This design was run with a modified .lib file in place of the original IHP SG13G2 PDK's. Gate delays, capacitances and power were changed (see the excerpt below), so these are not the results of the original IHP SG13G2. The PDK's .lef, .gds and wire RC files are unchanged.

$ cat src/rtl/arm_seq_pkg.sv
// Shared types and constants for the LDM/STM register-list sequencer.
package arm_seq_pkg;

  typedef enum logic [2:0] {
    IDLE,
    SCAN,
    RD,
    MEM,
    WR,
    WB,
    DONE
  } seq_state_t;

  localparam logic [3:0]  REG_PC     = 4'd15;
  localparam int unsigned WORD_BYTES = 4;

endpackage

$ cat src/rtl/reg_list_scan.sv
// Combinational register-list scanner: index of the lowest set bit (with valid) and popcount.
module reg_list_scan (
  input  logic [15:0] i_list,
  output logic [3:0]  o_idx,
  output logic        o_valid,
  output logic [4:0]  o_count
);

  // Walk from the top down so the lowest set bit is the last one written.
  always_comb begin
    o_idx   = '0;
    o_valid = 1'b0;
    o_count = '0;
    for (int unsigned i = 16; i > 0; i--) begin
      if (i_list[i-1]) begin
        o_idx   = 4'(i - 1);
        o_valid = 1'b1;
      end
      o_count = o_count + {4'b0000, i_list[i-1]};
    end
  end

endmodule

$ cat src/rtl/ldm_stm_sequencer.sv
// LDM/STM sequencer: walks a register list one transfer at a time, base writeback last.
// Optional macro SEQ_ALIGN_CHECK_EN adds align_abort for a misaligned base address.
import arm_seq_pkg::*;

module ldm_stm_sequencer #(
  parameter int unsigned ADDR_W = 32,
  parameter int unsigned DATA_W = 32
) (
  input  logic              clk1,
  input  logic              rst,
  input  logic              start,
  input  logic              is_load,
  input  logic              pre,
  input  logic              up,
  input  logic              wback,
  input  logic [3:0]        base_reg,
  input  logic [ADDR_W-1:0] base_addr,
  input  logic [15:0]       reg_list,
  output logic              busy,
  output logic              done,
  output logic [4:0]        rb_address,
  output logic              rb_w,
  output logic [DATA_W-1:0] rb_write,
  input  logic [DATA_W-1:0] rb_read,
  output logic              rb_pc_w,
  output logic [DATA_W-1:0] rb_pc_write,
  output logic              mem_req,
  output logic              mem_we,
  output logic [ADDR_W-1:0] mem_addr,
  output logic [DATA_W-1:0] mem_wdata,
  input  logic [DATA_W-1:0] mem_rdata,
`ifdef SEQ_ALIGN_CHECK_EN
  output logic              align_abort,
`endif
  input  logic              mem_ack
);

  localparam logic [ADDR_W-1:0] STEP = ADDR_W'(WORD_BYTES);

  seq_state_t        r_state;
  seq_state_t        w_next;

  logic [15:0]       r_list;
  logic              r_is_load;
  logic              r_wback;
  logic              r_rd_phase;
  logic [3:0]        r_base_reg;
  logic [3:0]        r_cur;
  logic [ADDR_W-1:0] r_addr;
  logic [ADDR_W-1:0] r_final;
  logic [DATA_W-1:0] r_wdata;
  logic [DATA_W-1:0] r_rdata;
`ifdef SEQ_ALIGN_CHECK_EN
  logic              r_abort;
  logic              w_misaligned;
`endif

  logic [15:0]       w_scan_list;
  logic [3:0]        w_idx;
  logic              w_valid;
  logic [4:0]        w_count;
  logic [ADDR_W-1:0] w_base;
  logic [ADDR_W-1:0] w_span;
  logic [ADDR_W-1:0] w_start_addr;
  logic [ADDR_W-1:0] w_final;
  logic              w_wb_en;

  // One scanner serves both jobs: popcount of the incoming list in IDLE, lowest pending bit afterwards.
  assign w_scan_list = (r_state == IDLE) ? reg_list : r_list;

  reg_list_scan u_scan (
    .i_list  (w_scan_list),
    .o_idx   (w_idx),
    .o_valid (w_valid),
    .o_count (w_count)
  );

  assign w_base  = base_addr & ~ADDR_W'(3);
  assign w_span  = ADDR_W'(w_count) * STEP;
  assign w_final = up ? (w_base + w_span) : (w_base - w_span);
  // A loaded base wins over writeback, and an empty list never writes back.
  assign w_wb_en = wback && (w_count != 5'd0) && !(is_load && reg_list[base_reg]);
`ifdef SEQ_ALIGN_CHECK_EN
  assign w_misaligned = (base_addr[1:0] != 2'b00);
`endif

  always_comb begin
    w_start_addr = w_base;
    case ({pre, up})
      2'b01:   w_start_addr = w_base;
      2'b11:   w_start_addr = w_base + STEP;
      2'b00:   w_start_addr = w_base - w_span + STEP;
      default: w_start_addr = w_base - w_span;
    endcase
  end

  always_ff @(posedge clk1) begin
    if (rst) r_state <= IDLE;
    else     r_state <= w_next;
  end

  always_comb begin
    w_next = r_state;
    case (r_state)
      IDLE: begin
        if (start) begin
`ifdef SEQ_ALIGN_CHECK_EN
          w_next = w_misaligned ? DONE : SCAN;
`else
          w_next = SCAN;
`endif
        end
      end
      SCAN: begin
        if (w_valid)      w_next = r_is_load ? MEM : RD;
        else if (r_wback) w_next = WB;
        else              w_next = DONE;
      end
      RD:      if (r_rd_phase) w_next = MEM;
      MEM:     if (mem_ack) w_next = r_is_load ? WR : SCAN;
      WR:      w_next = SCAN;
      WB:      w_next = DONE;
      DONE:    w_next = IDLE;
      default: w_next = IDLE;
    endcase
  end

  // RD spans two cycles: address out, then capture the registered regbank read.
  always_ff @(posedge clk1) begin
    if (rst) begin
      r_list     <= '0;
      r_is_load  <= 1'b0;
      r_wback    <= 1'b0;
      r_rd_phase <= 1'b0;
      r_base_reg <= '0;
      r_cur      <= '0;
      r_addr     <= '0;
      r_final    <= '0;
      r_wdata    <= '0;
      r_rdata    <= '0;
`ifdef SEQ_ALIGN_CHECK_EN
      r_abort    <= 1'b0;
`endif
    end else begin
      case (r_state)
        IDLE: begin
          if (start) begin
            r_list     <= reg_list;
            r_is_load  <= is_load;
            r_wback    <= w_wb_en;
            r_base_reg <= base_reg;
            r_addr     <= w_start_addr;
            r_final    <= w_final;
            r_rd_phase <= 1'b0;
`ifdef SEQ_ALIGN_CHECK_EN
            r_abort    <= w_misaligned;
`endif
          end
        end
        SCAN: begin
          r_cur      <= w_idx;
          r_rd_phase <= 1'b0;
        end
        RD: begin
          r_rd_phase <= 1'b1;
          if (r_rd_phase) r_wdata <= rb_read;
        end
        MEM: begin
          if (mem_ack) begin
            if (r_is_load) begin
              r_rdata <= mem_rdata;
            end else begin
              r_list[r_cur] <= 1'b0;
              r_addr        <= r_addr + STEP;
            end
          end
        end
        WR: begin
          r_list[r_cur] <= 1'b0;
          r_addr        <= r_addr + STEP;
        end
        DONE: begin
`ifdef SEQ_ALIGN_CHECK_EN
          r_abort <= 1'b0;
`endif
        end
        default: ;
      endcase
    end
  end

  always_comb begin
    busy        = (r_state != IDLE);
    done        = 1'b0;
    rb_address  = '0;
    rb_w        = 1'b0;
    rb_write    = '0;
    rb_pc_w     = 1'b0;
    rb_pc_write = '0;
    mem_req     = 1'b0;
    mem_we      = 1'b0;
    mem_addr    = '0;
    mem_wdata   = '0;
`ifdef SEQ_ALIGN_CHECK_EN
    align_abort = 1'b0;
`endif
    case (r_state)
      RD: rb_address = {1'b0, r_cur};
      MEM: begin
        mem_req   = 1'b1;
        mem_we    = !r_is_load;
        mem_addr  = r_addr;
        mem_wdata = r_is_load ? '0 : r_wdata;
      end
      WR: begin
        if (r_cur == REG_PC) begin
          rb_pc_w     = 1'b1;
          rb_pc_write = r_rdata;
        end else begin
          rb_w       = 1'b1;
          rb_address = {1'b0, r_cur};
          rb_write   = r_rdata;
        end
      end
      WB: begin
        rb_w       = 1'b1;
        rb_address = {1'b0, r_base_reg};
        rb_write   = DATA_W'(r_final);
      end
      DONE: begin
        done = 1'b1;
`ifdef SEQ_ALIGN_CHECK_EN
        align_abort = r_abort;
`endif
      end
      default: ;
    endcase
  end

endmodule

$ cat config.mk
export PLATFORM = ihp-sg13g2
export DESIGN_NAME = ldm_stm_sequencer
export DESIGN_NICKNAME = d
export VERILOG_FILES = /design/src/rtl/arm_seq_pkg.sv /design/src/rtl/reg_list_scan.sv /design/src/rtl/ldm_stm_sequencer.sv
export SDC_FILE = /design/constraint.sdc
export NUM_CORES = 1
export LEC_CHECK = 0
export BUFFER_PORTS_ARGS = -buffer_cell sg13g2_buf_2
export CAP_MARGIN = 20
export CORE_ASPECT_RATIO = 1.5
export CORE_MARGIN = 20
export CORE_UTILIZATION = 30
export CTS_CLUSTER_SIZE = 6
export DETAILED_ROUTE_END_ITERATION = 16
export LIB_FILES = /design/modified/sg13g2_stdcell_typ_1p20V_25C.lib
export SYNTH_ARGS = -nofsm -noshare
export SYNTH_HDL_FRONTEND = slang
export SYNTH_HIERARCHICAL = 1
export SYNTH_SLANG_ARGS = --single-unit
$ cat constraint.sdc
create_clock -name clk1 -period 6.32 [get_ports clk1]
set_input_delay 0.632 -clock clk1 [delete_from_list [all_inputs] [get_ports clk1]]
set_output_delay 0.632 -clock clk1 [all_outputs]
set_load 0.02 [all_outputs]
$ cat ihp-sg13g2_excerpts/config.mk
# From ihp-sg13g2/config.mk (excerpt)
# The design's config.mk overrides what is set with ?=.
export DONT_USE_CELLS += \
sg13g2_lgcp_1 \
sg13g2_sighold \
sg13g2_slgcp_1 \
sg13g2_dfrbp_2
export CORE_MARGIN ?= 17.5
export PLACE_DENSITY ?= 0.65
export MIN_ROUTING_LAYER    ?= Metal2
export MAX_ROUTING_LAYER    ?= Metal5
$ cat ihp-sg13g2_excerpts/tech.lef
# From ihp-sg13g2/lef/sg13g2_tech.lef (excerpt)
LAYER Metal2
  TYPE ROUTING ;
  DIRECTION VERTICAL ;
  PITCH 0.48 ;
  WIDTH 0.20 ;
END Metal2
LAYER Metal3
  TYPE ROUTING ;
  DIRECTION HORIZONTAL ;
  PITCH 0.42 ;
  WIDTH 0.20 ;
END Metal3
LAYER Metal4
  TYPE ROUTING ;
  DIRECTION VERTICAL ;
  PITCH 0.48 ;
  WIDTH 0.20 ;
END Metal4
LAYER Metal5
  TYPE ROUTING ;
  DIRECTION HORIZONTAL ;
  PITCH 0.42 ;
  WIDTH 0.20 ;
END Metal5
# From ihp-sg13g2/lef/sg13g2_stdcell.lef (excerpt)
SITE CoreSite
  CLASS CORE ;
  SIZE 0.48 BY 3.78 ;
END CoreSite
$ cat ihp-sg13g2_excerpts/setRC.tcl
# From ihp-sg13g2/setRC.tcl (excerpt)
# kohm/um and pF/um, for estimates until the routed wires are extracted.
set_layer_rc -layer Metal2 -resistance 2.53519E-03 -capacitance 1.69121E-04
set_layer_rc -layer Metal3 -resistance 1.54329E-03 -capacitance 1.82832E-04
set_layer_rc -layer Metal4 -resistance 6.31424E-04 -capacitance 1.66454E-04
set_layer_rc -layer Metal5 -resistance 6.84051E-04 -capacitance 8.57431E-05
set_wire_rc -signal -resistance 2.07259E-03 -capacitance 1.73072E-04
set_wire_rc -clock -resistance 2.48603E-03 -capacitance 1.44812E-04
$ cat ihp-sg13g2_excerpts/modified/cells.lib
/* Modified .lib (not the original IHP SG13G2 values) */
/* An excerpt, not the whole library; the values are the modified ones that the flow read. It holds,
   for a selection of cell families, the type with the most instances after synthesis. It also
   covers part of the worst setup path after synthesis. Some of that path's arcs have their delay
   table, with only the index points near the path's slews and loads. Of an arc's conditions, only
   those that set its delay on the path are kept. The other tables are samples, cut to their first
   index points. Everything else is left out. */
/* /design/modified/sg13g2_stdcell_typ_1p20V_25C.lib (modified) */
library (sg13g2_stdcell_typ_1p20V_25C) {
  delay_model : table_lookup;
  capacitive_load_unit (1,pf);
  leakage_power_unit : "1pW";
  time_unit : "1ns";
  voltage_unit : "1V";
  nom_voltage : 1.2;
  power_lut_template (POWER_7x7ds1) {
    variable_1 : input_transition_time;
    variable_2 : total_output_net_capacitance;
  }
  lu_table_template (TIMING_DELAY_7x7ds1) {
    variable_1 : input_net_transition;
    variable_2 : total_output_net_capacitance;
  }
  power_lut_template (passive_POWER_7x1ds1) {
    variable_1 : input_transition_time;
  }
  cell (sg13g2_a21oi_1) {
    area : 9.072;
    cell_leakage_power : 289.627;
    pin (Y) {
      direction : "output";
      function : "!((A1*A2)+B1)";
      max_capacitance : 0.3;
      internal_power () {
        related_pin : "B1";
        rise_power (POWER_7x7ds1) {
          index_1 ("0.0186, 0.0966, 0.174");
          index_2 ("0.001, 0.0234");
          values ( \
            "0.00171973, 0.00206285", \
            "0.00167415, 0.00187201", \
            "0.00179224, 0.00181331" \
          );
        }
      }
    }
    pin (A1) {
      direction : "input";
      capacitance : 0.00247141;
    }
    pin (A2) {
      direction : "input";
      capacitance : 0.00250058;
    }
    pin (B1) {
      direction : "input";
      capacitance : 0.0023602;
    }
  }
  cell (sg13g2_a221oi_1) {
    area : 14.5152;
    pin (Y) {
      direction : "output";
      function : "!((A1*A2)+(B1*B2)+C1)";
      max_capacitance : 0.3;
      timing () {
        related_pin : "A1";
        timing_sense : negative_unate;
        timing_type : combinational;
        when : "(A2 * !B1 * !B2 * !C1)";
        cell_fall (TIMING_DELAY_7x7ds1) {
          index_1 ("0.0186, 0.0966");
          index_2 ("0.001, 0.0234");
          values ( \
            "0.0631128, 0.186223", \
            "0.10754, 0.238033" \
          );
        }
      }
    }
    pin (A1) {
      direction : "input";
      capacitance : 0.00243257;
    }
    pin (A2) {
      direction : "input";
      capacitance : 0.00246203;
    }
    pin (B1) {
      direction : "input";
      capacitance : 0.00239811;
    }
    pin (B2) {
      direction : "input";
      capacitance : 0.00247688;
    }
    pin (C1) {
      direction : "input";
      capacitance : 0.00234184;
    }
  }
  cell (sg13g2_and2_1) {
    area : 9.072;
    cell_leakage_power : 269.716;
    pin (X) {
      direction : "output";
      function : "(A*B)";
      max_capacitance : 0.3;
    }
    pin (A) {
      direction : "input";
      capacitance : 0.00254256;
    }
    pin (B) {
      direction : "input";
      capacitance : 0.00253612;
    }
  }
  cell (sg13g2_and2_2) {
    area : 10.8864;
    pin (X) {
      direction : "output";
      function : "(A*B)";
      max_capacitance : 0.6;
      timing () {
        related_pin : "B";
        timing_sense : positive_unate;
        timing_type : combinational;
        cell_rise (TIMING_DELAY_7x7ds1) {
          index_1 ("0.0186, 0.0966, 0.174");
          index_2 ("0.001, 0.0468");
          values ( \
            "0.106249, 0.201988", \
            "0.147583, 0.244189", \
            "0.177868, 0.276633" \
          );
        }
      }
    }
    pin (A) {
      direction : "input";
      capacitance : 0.00253864;
    }
    pin (B) {
      direction : "input";
      capacitance : 0.00255322;
    }
  }
  cell (sg13g2_buf_1) {
    area : 7.2576;
    cell_leakage_power : 244.904;
    pin (X) {
      direction : "output";
      function : "A";
      max_capacitance : 0.3;
    }
    pin (A) {
      direction : "input";
      capacitance : 0.00239919;
    }
  }
  cell (sg13g2_buf_2) {
    area : 9.072;
    pin (X) {
      direction : "output";
      function : "A";
      max_capacitance : 0.6;
      timing () {
        related_pin : "A";
        timing_sense : positive_unate;
        timing_type : combinational;
        cell_rise (TIMING_DELAY_7x7ds1) {
          index_1 ("0.0186, 0.0966, 0.174");
          index_2 ("0.001, 0.0468");
          values ( \
            "0.0728888, 0.164063", \
            "0.121561, 0.21414", \
            "0.153053, 0.247558" \
          );
        }
      }
    }
    pin (A) {
      direction : "input";
      capacitance : 0.00277642;
    }
  }
  cell (sg13g2_dfrbpq_1) {
    area : 48.9888;
    cell_leakage_power : 1061.87;
    pin (Q) {
      direction : "output";
      function : "IQ";
      max_capacitance : 0.3;
      timing () {
        related_pin : "CLK";
        timing_sense : non_unate;
        timing_type : rising_edge;
        cell_fall (TIMING_DELAY_7x7ds1) {
          index_1 ("0.0186, 0.0966, 0.174");
          index_2 ("0.001, 0.0234");
          values ( \
            "0.115714, 0.156838", \
            "0.143921, 0.18514", \
            "0.162883, 0.20408" \
          );
        }
      }
    }
    pin (CLK) {
      direction : "input";
      capacitance : 0.00279738;
      internal_power () {
        rise_power (passive_POWER_7x1ds1) {
          index_1 ("0.0186, 0.0966, 0.174");
          values ( \
            "0.0132562, 0.0127926, 0.0128243" \
          );
        }
      }
    }
    pin (D) {
      direction : "input";
      capacitance : 0.00143382;
    }
    pin (RESET_B) {
      direction : "input";
      capacitance : 0.00513753;
    }
    ff (IQ,IQN) {
      clear : "RESET_B'";
      clocked_on : "CLK";
      next_state : "D";
    }
  }
  cell (sg13g2_inv_1) {
    area : 5.4432;
    cell_leakage_power : 158.138;
    pin (Y) {
      direction : "output";
      function : "!(A)";
      max_capacitance : 0.3;
      timing () {
        related_pin : "A";
        timing_sense : negative_unate;
        timing_type : combinational;
        cell_rise (TIMING_DELAY_7x7ds1) {
          index_1 ("0.0186, 0.0966");
          index_2 ("0.001, 0.0234, 0.039");
          values ( \
            "0.0180969, 0.0747093, 0.112761", \
            "0.0350534, 0.112094, 0.151661" \
          );
        }
      }
    }
    pin (A) {
      direction : "input";
      capacitance : 0.00312552;
    }
  }
  cell (sg13g2_mux2_1) {
    area : 18.144;
    cell_leakage_power : 315.314;
    pin (X) {
      direction : "output";
      function : "(!S*A0)+(S*A1)";
      max_capacitance : 0.3;
    }
    pin (A0) {
      direction : "input";
      capacitance : 0.00308641;
    }
    pin (A1) {
      direction : "input";
      capacitance : 0.00320192;
    }
    pin (S) {
      direction : "input";
      capacitance : 0.00560584;
    }
  }
  cell (sg13g2_mux2_2) {
    area : 19.9584;
    pin (X) {
      direction : "output";
      function : "(!S*A0)+(S*A1)";
      max_capacitance : 0.6;
      timing () {
        related_pin : "S";
        timing_sense : positive_unate;
        timing_type : combinational;
        when : "(!A0 * A1)";
        cell_rise (TIMING_DELAY_7x7ds1) {
          index_1 ("0.174, 0.3294");
          index_2 ("0.001, 0.0468, 0.078");
          values ( \
            "0.171084, 0.260356, 0.309912", \
            "0.214968, 0.308298, 0.357713" \
          );
        }
      }
    }
    pin (A0) {
      direction : "input";
      capacitance : 0.00307701;
    }
    pin (A1) {
      direction : "input";
      capacitance : 0.00319155;
    }
    pin (S) {
      direction : "input";
      capacitance : 0.00559682;
    }
  }
  cell (sg13g2_nand2_1) {
    area : 7.2576;
    cell_leakage_power : 157.616;
    pin (Y) {
      direction : "output";
      function : "!(A*B)";
      max_capacitance : 0.3;
      internal_power () {
        related_pin : "B";
        rise_power (POWER_7x7ds1) {
          index_1 ("0.0186, 0.0966");
          index_2 ("0.001, 0.0234, 0.039");
          values ( \
            "0.00157288, 0.00169185, 0.00167195", \
            "0.00144987, 0.00158208, 0.00158627" \
          );
        }
      }
    }
    pin (A) {
      direction : "input";
      capacitance : 0.00314566;
    }
    pin (B) {
      direction : "input";
      capacitance : 0.00324615;
    }
  }
  cell (sg13g2_nand4_1) {
    area : 10.8864;
    pin (Y) {
      direction : "output";
      function : "!(A*B*C*D)";
      max_capacitance : 0.3;
      timing () {
        related_pin : "B";
        timing_sense : negative_unate;
        timing_type : combinational;
        cell_fall (TIMING_DELAY_7x7ds1) {
          index_1 ("0.0186, 0.0966, 0.174");
          index_2 ("0.001, 0.0234");
          values ( \
            "0.0669498, 0.234246", \
            "0.0912782, 0.264351", \
            "0.108604, 0.292899" \
          );
        }
      }
    }
    pin (A) {
      direction : "input";
      capacitance : 0.00312942;
    }
    pin (B) {
      direction : "input";
      capacitance : 0.00328127;
    }
    pin (C) {
      direction : "input";
      capacitance : 0.00330169;
    }
    pin (D) {
      direction : "input";
      capacitance : 0.00326928;
    }
  }
  cell (sg13g2_nor2_1) {
    area : 7.2576;
    cell_leakage_power : 150.092;
    pin (Y) {
      direction : "output";
      function : "!(A+B)";
      max_capacitance : 0.3;
    }
    pin (A) {
      direction : "input";
      capacitance : 0.00331434;
    }
    pin (B) {
      direction : "input";
      capacitance : 0.00318178;
    }
  }
  cell (sg13g2_nor3_1) {
    area : 9.072;
    pin (Y) {
      direction : "output";
      function : "!(A+B+C)";
      max_capacitance : 0.3;
      timing () {
        related_pin : "C";
        timing_sense : negative_unate;
        timing_type : combinational;
        cell_rise (TIMING_DELAY_7x7ds1) {
          index_1 ("0.0186, 0.0966, 0.174");
          index_2 ("0.001, 0.0234");
          values ( \
            "0.060467, 0.281493", \
            "0.0879208, 0.313852", \
            "0.106037, 0.347212" \
          );
        }
      }
    }
    pin (A) {
      direction : "input";
      capacitance : 0.00328197;
    }
    pin (B) {
      direction : "input";
      capacitance : 0.00329426;
    }
    pin (C) {
      direction : "input";
      capacitance : 0.00315965;
    }
  }
  cell (sg13g2_o21ai_1) {
    area : 9.072;
    cell_leakage_power : 325.465;
    pin (Y) {
      direction : "output";
      function : "!((A1+A2)*B1)";
      max_capacitance : 0.3;
      timing () {
        related_pin : "A1";
        timing_sense : negative_unate;
        timing_type : combinational;
        cell_fall (TIMING_DELAY_7x7ds1) {
          index_1 ("0.0186, 0.0966");
          index_2 ("0.001, 0.0234");
          values ( \
            "0.041245, 0.125832", \
            "0.0651589, 0.157134" \
          );
        }
      }
    }
    pin (A1) {
      direction : "input";
      capacitance : 0.0032704;
    }
    pin (A2) {
      direction : "input";
      capacitance : 0.00324038;
    }
    pin (B1) {
      direction : "input";
      capacitance : 0.00311334;
    }
  }
  cell (sg13g2_or2_1) {
    area : 9.072;
    cell_leakage_power : 153.959;
    pin (X) {
      direction : "output";
      function : "(A+B)";
      max_capacitance : 0.3;
    }
    pin (A) {
      direction : "input";
      capacitance : 0.00298719;
    }
    pin (B) {
      direction : "input";
      capacitance : 0.00277952;
    }
  }
  cell (sg13g2_or2_2) {
    area : 10.8864;
    pin (X) {
      direction : "output";
      function : "(A+B)";
      max_capacitance : 0.6;
      timing () {
        related_pin : "A";
        timing_sense : positive_unate;
        timing_type : combinational;
        cell_fall (TIMING_DELAY_7x7ds1) {
          index_1 ("0.0186, 0.0966");
          index_2 ("0.001, 0.0468");
          values ( \
            "0.13986, 0.230861", \
            "0.175421, 0.267027" \
          );
        }
      }
    }
    pin (A) {
      direction : "input";
      capacitance : 0.00297187;
    }
    pin (B) {
      direction : "input";
      capacitance : 0.00276319;
    }
  }
  cell (sg13g2_tiehi) {
    area : 7.2576;
    cell_leakage_power : 125.423;
    pin (L_HI) {
      direction : "output";
      function : "1";
    }
  }
  cell (sg13g2_xnor2_1) {
    area : 14.5152;
    cell_leakage_power : 430.435;
    pin (Y) {
      direction : "output";
      function : "!(A^B)";
      max_capacitance : 0.3;
      timing () {
        related_pin : "B";
        timing_sense : non_unate;
        timing_type : combinational;
        cell_rise (TIMING_DELAY_7x7ds1) {
          index_1 ("0.0186, 0.0966, 0.174, 0.3294");
          index_2 ("0.001, 0.0234, 0.039, 0.0648");
          values ( \
            "0.0433688, 0.165793, 0.248614, 0.385348", \
            "0.069404, 0.198925, 0.282013, 0.418856", \
            "0.0857321, 0.230457, 0.314437, 0.451293", \
            "0.107831, 0.285658, 0.37739, 0.518098" \
          );
        }
      }
    }
    pin (A) {
      direction : "input";
      capacitance : 0.00573423;
    }
    pin (B) {
      direction : "input";
      capacitance : 0.00519008;
    }
  }
}
(results with the modified .lib)
* Use of the excerpt's cells after synthesis
Cells by type:
- nand2_1 | count 266, area of all instances 1930.5 um2
- a21oi_1 | count 213, area of all instances 1932.3 um2
- buf_1 | count 161, area of all instances 1168.5 um2
- dfrbpq_1 | count 154, area of all instances 7544.3 um2
- and2_1 | count 122, area of all instances 1106.8 um2
- o21ai_1 | count 116, area of all instances 1052.4 um2
- nor2_1 | count 115, area of all instances 834.6 um2
- inv_1 | count 94, area of all instances 511.7 um2
- xnor2_1 | count 55, area of all instances 798.3 um2
- nor3_1 | count 52, area of all instances 471.7 um2
- mux2_1 | count 44, area of all instances 798.3 um2
- buf_2 | count 41, area of all instances 372.0 um2
- nand4_1 | count 38, area of all instances 413.7 um2
- a221oi_1 | count 28, area of all instances 406.4 um2
- or2_1 | count 26, area of all instances 235.9 um2
- mux2_2 | count 2, area of all instances 39.9 um2
- and2_2 | count 2, area of all instances 21.8 um2
- or2_2 | count 2, area of all instances 21.8 um2
- tiehi | count 1, area of all instances 7.3 um2
- types not in the excerpt (25) | count 379, area of all instances 4749.3 um2
- total | count 1911, area of all instances 24417.4 um2

* Slew, load and delay along the worst setup path after synthesis
Ideal clock, no wire load.
Launch: path type register to register, launch clock arrival 0.0000 ns
Arc by arc:
- dfrbpq_1 | timing arc CLK->Q, edge in and out rise->fall, slew at the input 0.0000 ns, fanout 1, output load 0.0024 pF, arc delay 0.1115 ns
- buf_1 | timing arc A->X, edge in and out fall->fall, slew at the input 0.0138 ns, fanout 7, output load 0.0204 pF, arc delay 0.1280 ns
- buf_1 | timing arc A->X, edge in and out fall->fall, slew at the input 0.0923 ns, fanout 10, output load 0.0290 pF, arc delay 0.1985 ns
- nor3_1 | timing arc C->Y, edge in and out fall->rise, slew at the input 0.1258 ns, fanout 1, output load 0.0024 pF, arc delay 0.1096 ns
- buf_1 | timing arc A->X, edge in and out rise->rise, slew at the input 0.0960 ns, fanout 8, output load 0.0420 pF, arc delay 0.2614 ns
- buf_1 | timing arc A->X, edge in and out rise->rise, slew at the input 0.2327 ns, fanout 10, output load 0.0541 pF, arc delay 0.3489 ns
- mux2_1 | timing arc S->X, edge in and out rise->fall, slew at the input 0.2967 ns, fanout 5, output load 0.0179 pF, arc delay 0.2991 ns
- xnor2_1 | timing arc A->Y, edge in and out fall->fall, slew at the input 0.0860 ns, fanout 1, output load 0.0052 pF, arc delay 0.1104 ns
- xnor2_1 | timing arc B->Y, edge in and out fall->rise, slew at the input 0.0524 ns, fanout 8, output load 0.0260 pF, arc delay 0.1939 ns
- xnor2_1 | timing arc B->Y, edge in and out rise->rise, slew at the input 0.2223 ns, fanout 9, output load 0.0386 pF, arc delay 0.3320 ns
- mux2_2 | timing arc S->X, edge in and out rise->rise, slew at the input 0.3272 ns, fanout 1, output load 0.0034 pF, arc delay 0.2192 ns
- nand4_1 | timing arc B->Y, edge in and out rise->fall, slew at the input 0.0380 ns, fanout 2, output load 0.0079 pF, arc delay 0.1251 ns
- [... 9 more ...]
- o21ai_1 | timing arc A1->Y, edge in and out rise->fall, slew at the input 0.0612 ns, fanout 1, output load 0.0089 pF, arc delay 0.0857 ns
- buf_8 | timing arc A->X, edge in and out fall->fall, slew at the input 0.0664 ns, fanout 5, output load 0.0300 pF, arc delay 0.1249 ns
- buf_16 | timing arc A->X, edge in and out fall->fall, slew at the input 0.0368 ns, fanout 10, output load 0.0316 pF, arc delay 0.1004 ns
- or2_2 | timing arc A->X, edge in and out fall->fall, slew at the input 0.0293 ns, fanout 3, output load 0.0087 pF, arc delay 0.1600 ns
- a221oi_1 | timing arc B2->Y, edge in and out fall->rise, slew at the input 0.0494 ns, fanout 1, output load 0.0028 pF, arc delay 0.1661 ns
- buf_2 | timing arc A->X, edge in and out rise->rise, slew at the input 0.1308 ns, fanout 3, output load 0.0085 pF, arc delay 0.1507 ns
- and4_2 | timing arc C->X, edge in and out rise->rise, slew at the input 0.0445 ns, fanout 2, output load 0.0060 pF, arc delay 0.2269 ns
- and2_2 | timing arc B->X, edge in and out rise->rise, slew at the input 0.0590 ns, fanout 1, output load 0.0092 pF, arc delay 0.1449 ns
- buf_8 | timing arc A->X, edge in and out rise->rise, slew at the input 0.0472 ns, fanout 3, output load 0.0114 pF, arc delay 0.0960 ns
- a221oi_1 | timing arc A1->Y, edge in and out rise->fall, slew at the input 0.0270 ns, fanout 1, output load 0.0023 pF, arc delay 0.0749 ns
- a21o_1 | timing arc A2->X, edge in and out fall->fall, slew at the input 0.0768 ns, fanout 1, output load 0.0024 pF, arc delay 0.1575 ns
- a221oi_1 | timing arc B2->Y, edge in and out fall->rise, slew at the input 0.0324 ns, fanout 1, output load 0.0014 pF, arc delay 0.1430 ns
End of the path: data arrival time 5.3606 ns, required time 6.2115 ns, slack 0.8509 ns

(results with the modified .lib)
==> impl_metrics.env <==
export IMPL_wl_per_cell_um=30.0
export IMPL_seq_area_frac_synth=0.309
export IMPL_crit_family="simple AND/OR/NAND/NOR gates"
export IMPL_status="complete, but fails checks"
export IMPL_final_cell_mix="nand2_1 (266), buf_2 (265), a21oi_1 (213)"
export IMPL_start_util=0.306
export IMPL_synth_area_leaders="dfrbpq_1 (31%), a21oi_1 (7.9%), nand2_1 (7.9%)"
export IMPL_clk_latency_ns=0.41
export IMPL_io_buffers=257
export IMPL_ir_drop_uv=11300
export IMPL_drtAntennaViolNets=0
export IMPL_reg_top3="r_rdata (32), r_wdata (32)"
export IMPL_final_nets=2432
export IMPL_tightest_slew_ns=0.869
export IMPL_p_per_area_nw_per_um2=191
export IMPL_yosys_warnings=4
export IMPL_cts_tree="built"
export IMPL_reg2reg_depth=27
export IMPL_drv_slew=0
export IMPL_grt_usage=0.0829
export IMPL_area_delta_synth_final_pct=19.5
export IMPL_cap_viol_max_count=0
export IMPL_first_pass_iters=4
export IMPL_ys_types=44
export IMPL_path_class="flop to flop"
export IMPL_fill_cells=5289
export IMPL_fmax_ghz=0.171
export IMPL_fin_setup_tns_ns=0
export IMPL_clock_path_buffers=3
export IMPL_rsz0062_at_grt="false"
export IMPL_multi_input_area_um2=14100
export IMPL_yosysTopAreaCellShare=0.309
export IMPL_first_iter_violations=1120
export IMPL_grt_first_pass_wirelength_mm=102
export IMPL_critPathMaxFanout=8
export IMPL_drv_fanout=1
export IMPL_setup_viol=0
export IMPL_fin_ws_ns=0.476
export IMPL_rrSetupSlack_ns=0.48
export IMPL_critPathMaxStageDelay_ns=0.39
export IMPL_clk_pin_slew_ns=0.03
export IMPL_crit_start="r_state[1]"
export IMPL_die_height_um=389
export IMPL_cellLeakagePower_nw=7110
export IMPL_overflow=0
export IMPL_critPathCapture="r_addr[27]"
export IMPL_critical_path_buf_inv_count=5
export IMPL_cts_root_buf="buf_16"
export IMPL_ys_seq_elements=154
export IMPL_cts_hold_buf=0
export IMPL_cts_sinks=154
export IMPL_die_x_um=273
export IMPL_crit_reg2reg_launch="r_state[1]"
export IMPL_slowest_stage="and4_1"
export IMPL_drc_errors=0
export IMPL_period_share=0.925
export IMPL_critical_path_startpoint_type="flop"
export IMPL_viasPerCell=6.34
export IMPL_report_power_total_w=0.00557
export IMPL_grt_pass1_vias=14000
export IMPL_avgSynthCellArea_um2=12.8
export IMPL_synth_flop_cell="dfrbpq_1"
export IMPL_violations="fanout limit"
export IMPL_syn_inst=1911
export IMPL_layout_min_cycle_time_ns=5.84
export IMPL_layout_commonest_cell="nand2_1"
export IMPL_seq_area_um2=7540
export IMPL_drive_gt1_frac=0.148
export IMPL_htreeDepth=5
export IMPL_post_place_ws_ns=0.385
export IMPL_worst_ep_arrival_time_ns=6.14
export IMPL_antenna_cells=0
export IMPL_timing_slew_headroom=0.653
export IMPL_cp_end_kind="flop"
export IMPL_antenna_found_initial=0
export IMPL_coreArea_um2=79900
export IMPL_rr_endpoint="r_addr[27]"
export IMPL_totalWireLength_mm=69.4
export IMPL_dieArea_um2=106000
export IMPL_synth_area_leader_cell="dfrbpq_1"
export IMPL_routabilityCongestion=0.528
export IMPL_syn_area_um2=24400
export IMPL_cp_depth=27
export IMPL_tapCellCount=0
export IMPL_numCtsBuffers=49
export IMPL_io_pin_count=263
export IMPL_grt_max_degree=17
export IMPL_dpl_hpwl_mm=57.8
export IMPL_fp_row_count=91
export IMPL_cp_common_cell="buf_1"
export IMPL_hold_viol=0
export IMPL_hp_class="flop to flop"
export IMPL_clock_skew_ns=0.0131
export IMPL_crit_required_ns=6.62
export IMPL_num_vias=14700
## metrics by stage
step | instances | area [µm²] | util | hold WS, ns
finish | 2312 | 29200 | 0.365 | 0.222
global route | 2312 | 29200 | 0.365 | 0.239
CTS | 2307 | 29100 | 0.365 | 0.225
detailed placement | 2252 | 26900 | 0.336 | 0.219
global placement | 2252 | 26900 | 0.336 | 0.219
floorplan | 2066 | 25500 | - | 0.208
## routing by layer
layer   up-vias  routed length [µm]  global-route usage
Metal5        -                  23                   0
Metal4        4                4020             0.00316
Metal3      597               31700               0.133
Metal2     6804               33600               0.202
Metal1     7256                   -                   -
## final cells by class
class / instances / area share
sequential: 154 / 0.258
tie: 157 / 0.0390
multi-input combinational: 1423 / 0.484
clock buffer: 55 / 0.0780
inverter: 94 / 0.0175
timing repair buffer: 429 / 0.123
## synth_stat cells, drive strengths merged (27+ instances only)
| cell type | n |
|---|---|
| dfrbpq | 154 |
| o21ai | 116 |
| nand2 | 268 |
| nor3 | 57 |
| xnor2 | 55 |
| a22oi | 69 |
| mux2 | 46 |
| nand3 | 70 |
| buf | 238 |
| nor4 | 27 |
| nand4 | 38 |
| and2 | 124 |
| inv | 94 |
| a21oi | 215 |
| nor2 | 117 |
| a221oi | 28 |
| or2 | 28 |
## where the power goes
group / switching [W] / internal [W]
clock network: 0.000435 / 0.00107
logic: 0.00147 / 0.000766
registers: 0.0000644 / 0.00176
## timing repair
action	4_1_cts	5_1_grt
resized for setup	0	1
setup buffers	0	5
hold endpoints to repair	0	0
endpoints found under the setup margin	0	11
## worst min path at each step
stage | from | endpoint | slack [ns] | cells after the start
4_1_cts | r_final[16] | r_final[16] | 0.22 | 2
5_1_grt | r_final[18] | r_final[18] | 0.24 | 2
3_5_place_dp | r_final[16] | r_final[16] | 0.22 | 2
2_1_floorplan | r_final[24] | r_final[24] | 0.21 | 2
6_report | r_final[16] | r_final[16] | 0.22 | 2
3_3_place_gp | r_final[16] | r_final[16] | 0.22 | 2
## cells by family after synthesis
kind of cell	after synthesis	share of synthesized area
simple gates	846	0.309
compound gates	450	0.182
flops	154	0.309
other cells	2	0.000594
buf+inv	332	0.112
mux	51	0.0421
xor+xnor	76	0.0452
## worst register-to-register path: stages (launching register included)
cell	delay [ns]
dfrbpq_1	0.18
nor3_2	0.19
buf_1	0.22
mux2_1	0.28
xnor2_1	0.14
xnor2_1	0.23
buf_1	0.26
buf_1	0.23
nor2_1	0.09
o21ai_1	0.09
nand4_1	0.18
a21oi_2	0.13
xnor2_1	0.13
a221oi_1	0.29
or3_1	0.22
mux2_1	0.31
nand2b_1	0.14
nand3_1	0.13
o21ai_1	0.29
buf_1	0.28
o21ai_1	0.12
a22oi_1	0.30
and4_1	0.39
and4_1	0.24
buf_1	0.25
mux2_1	0.24
a21o_1	0.14
a21oi_1	0.08
Power figures use the tool's default switching activity.
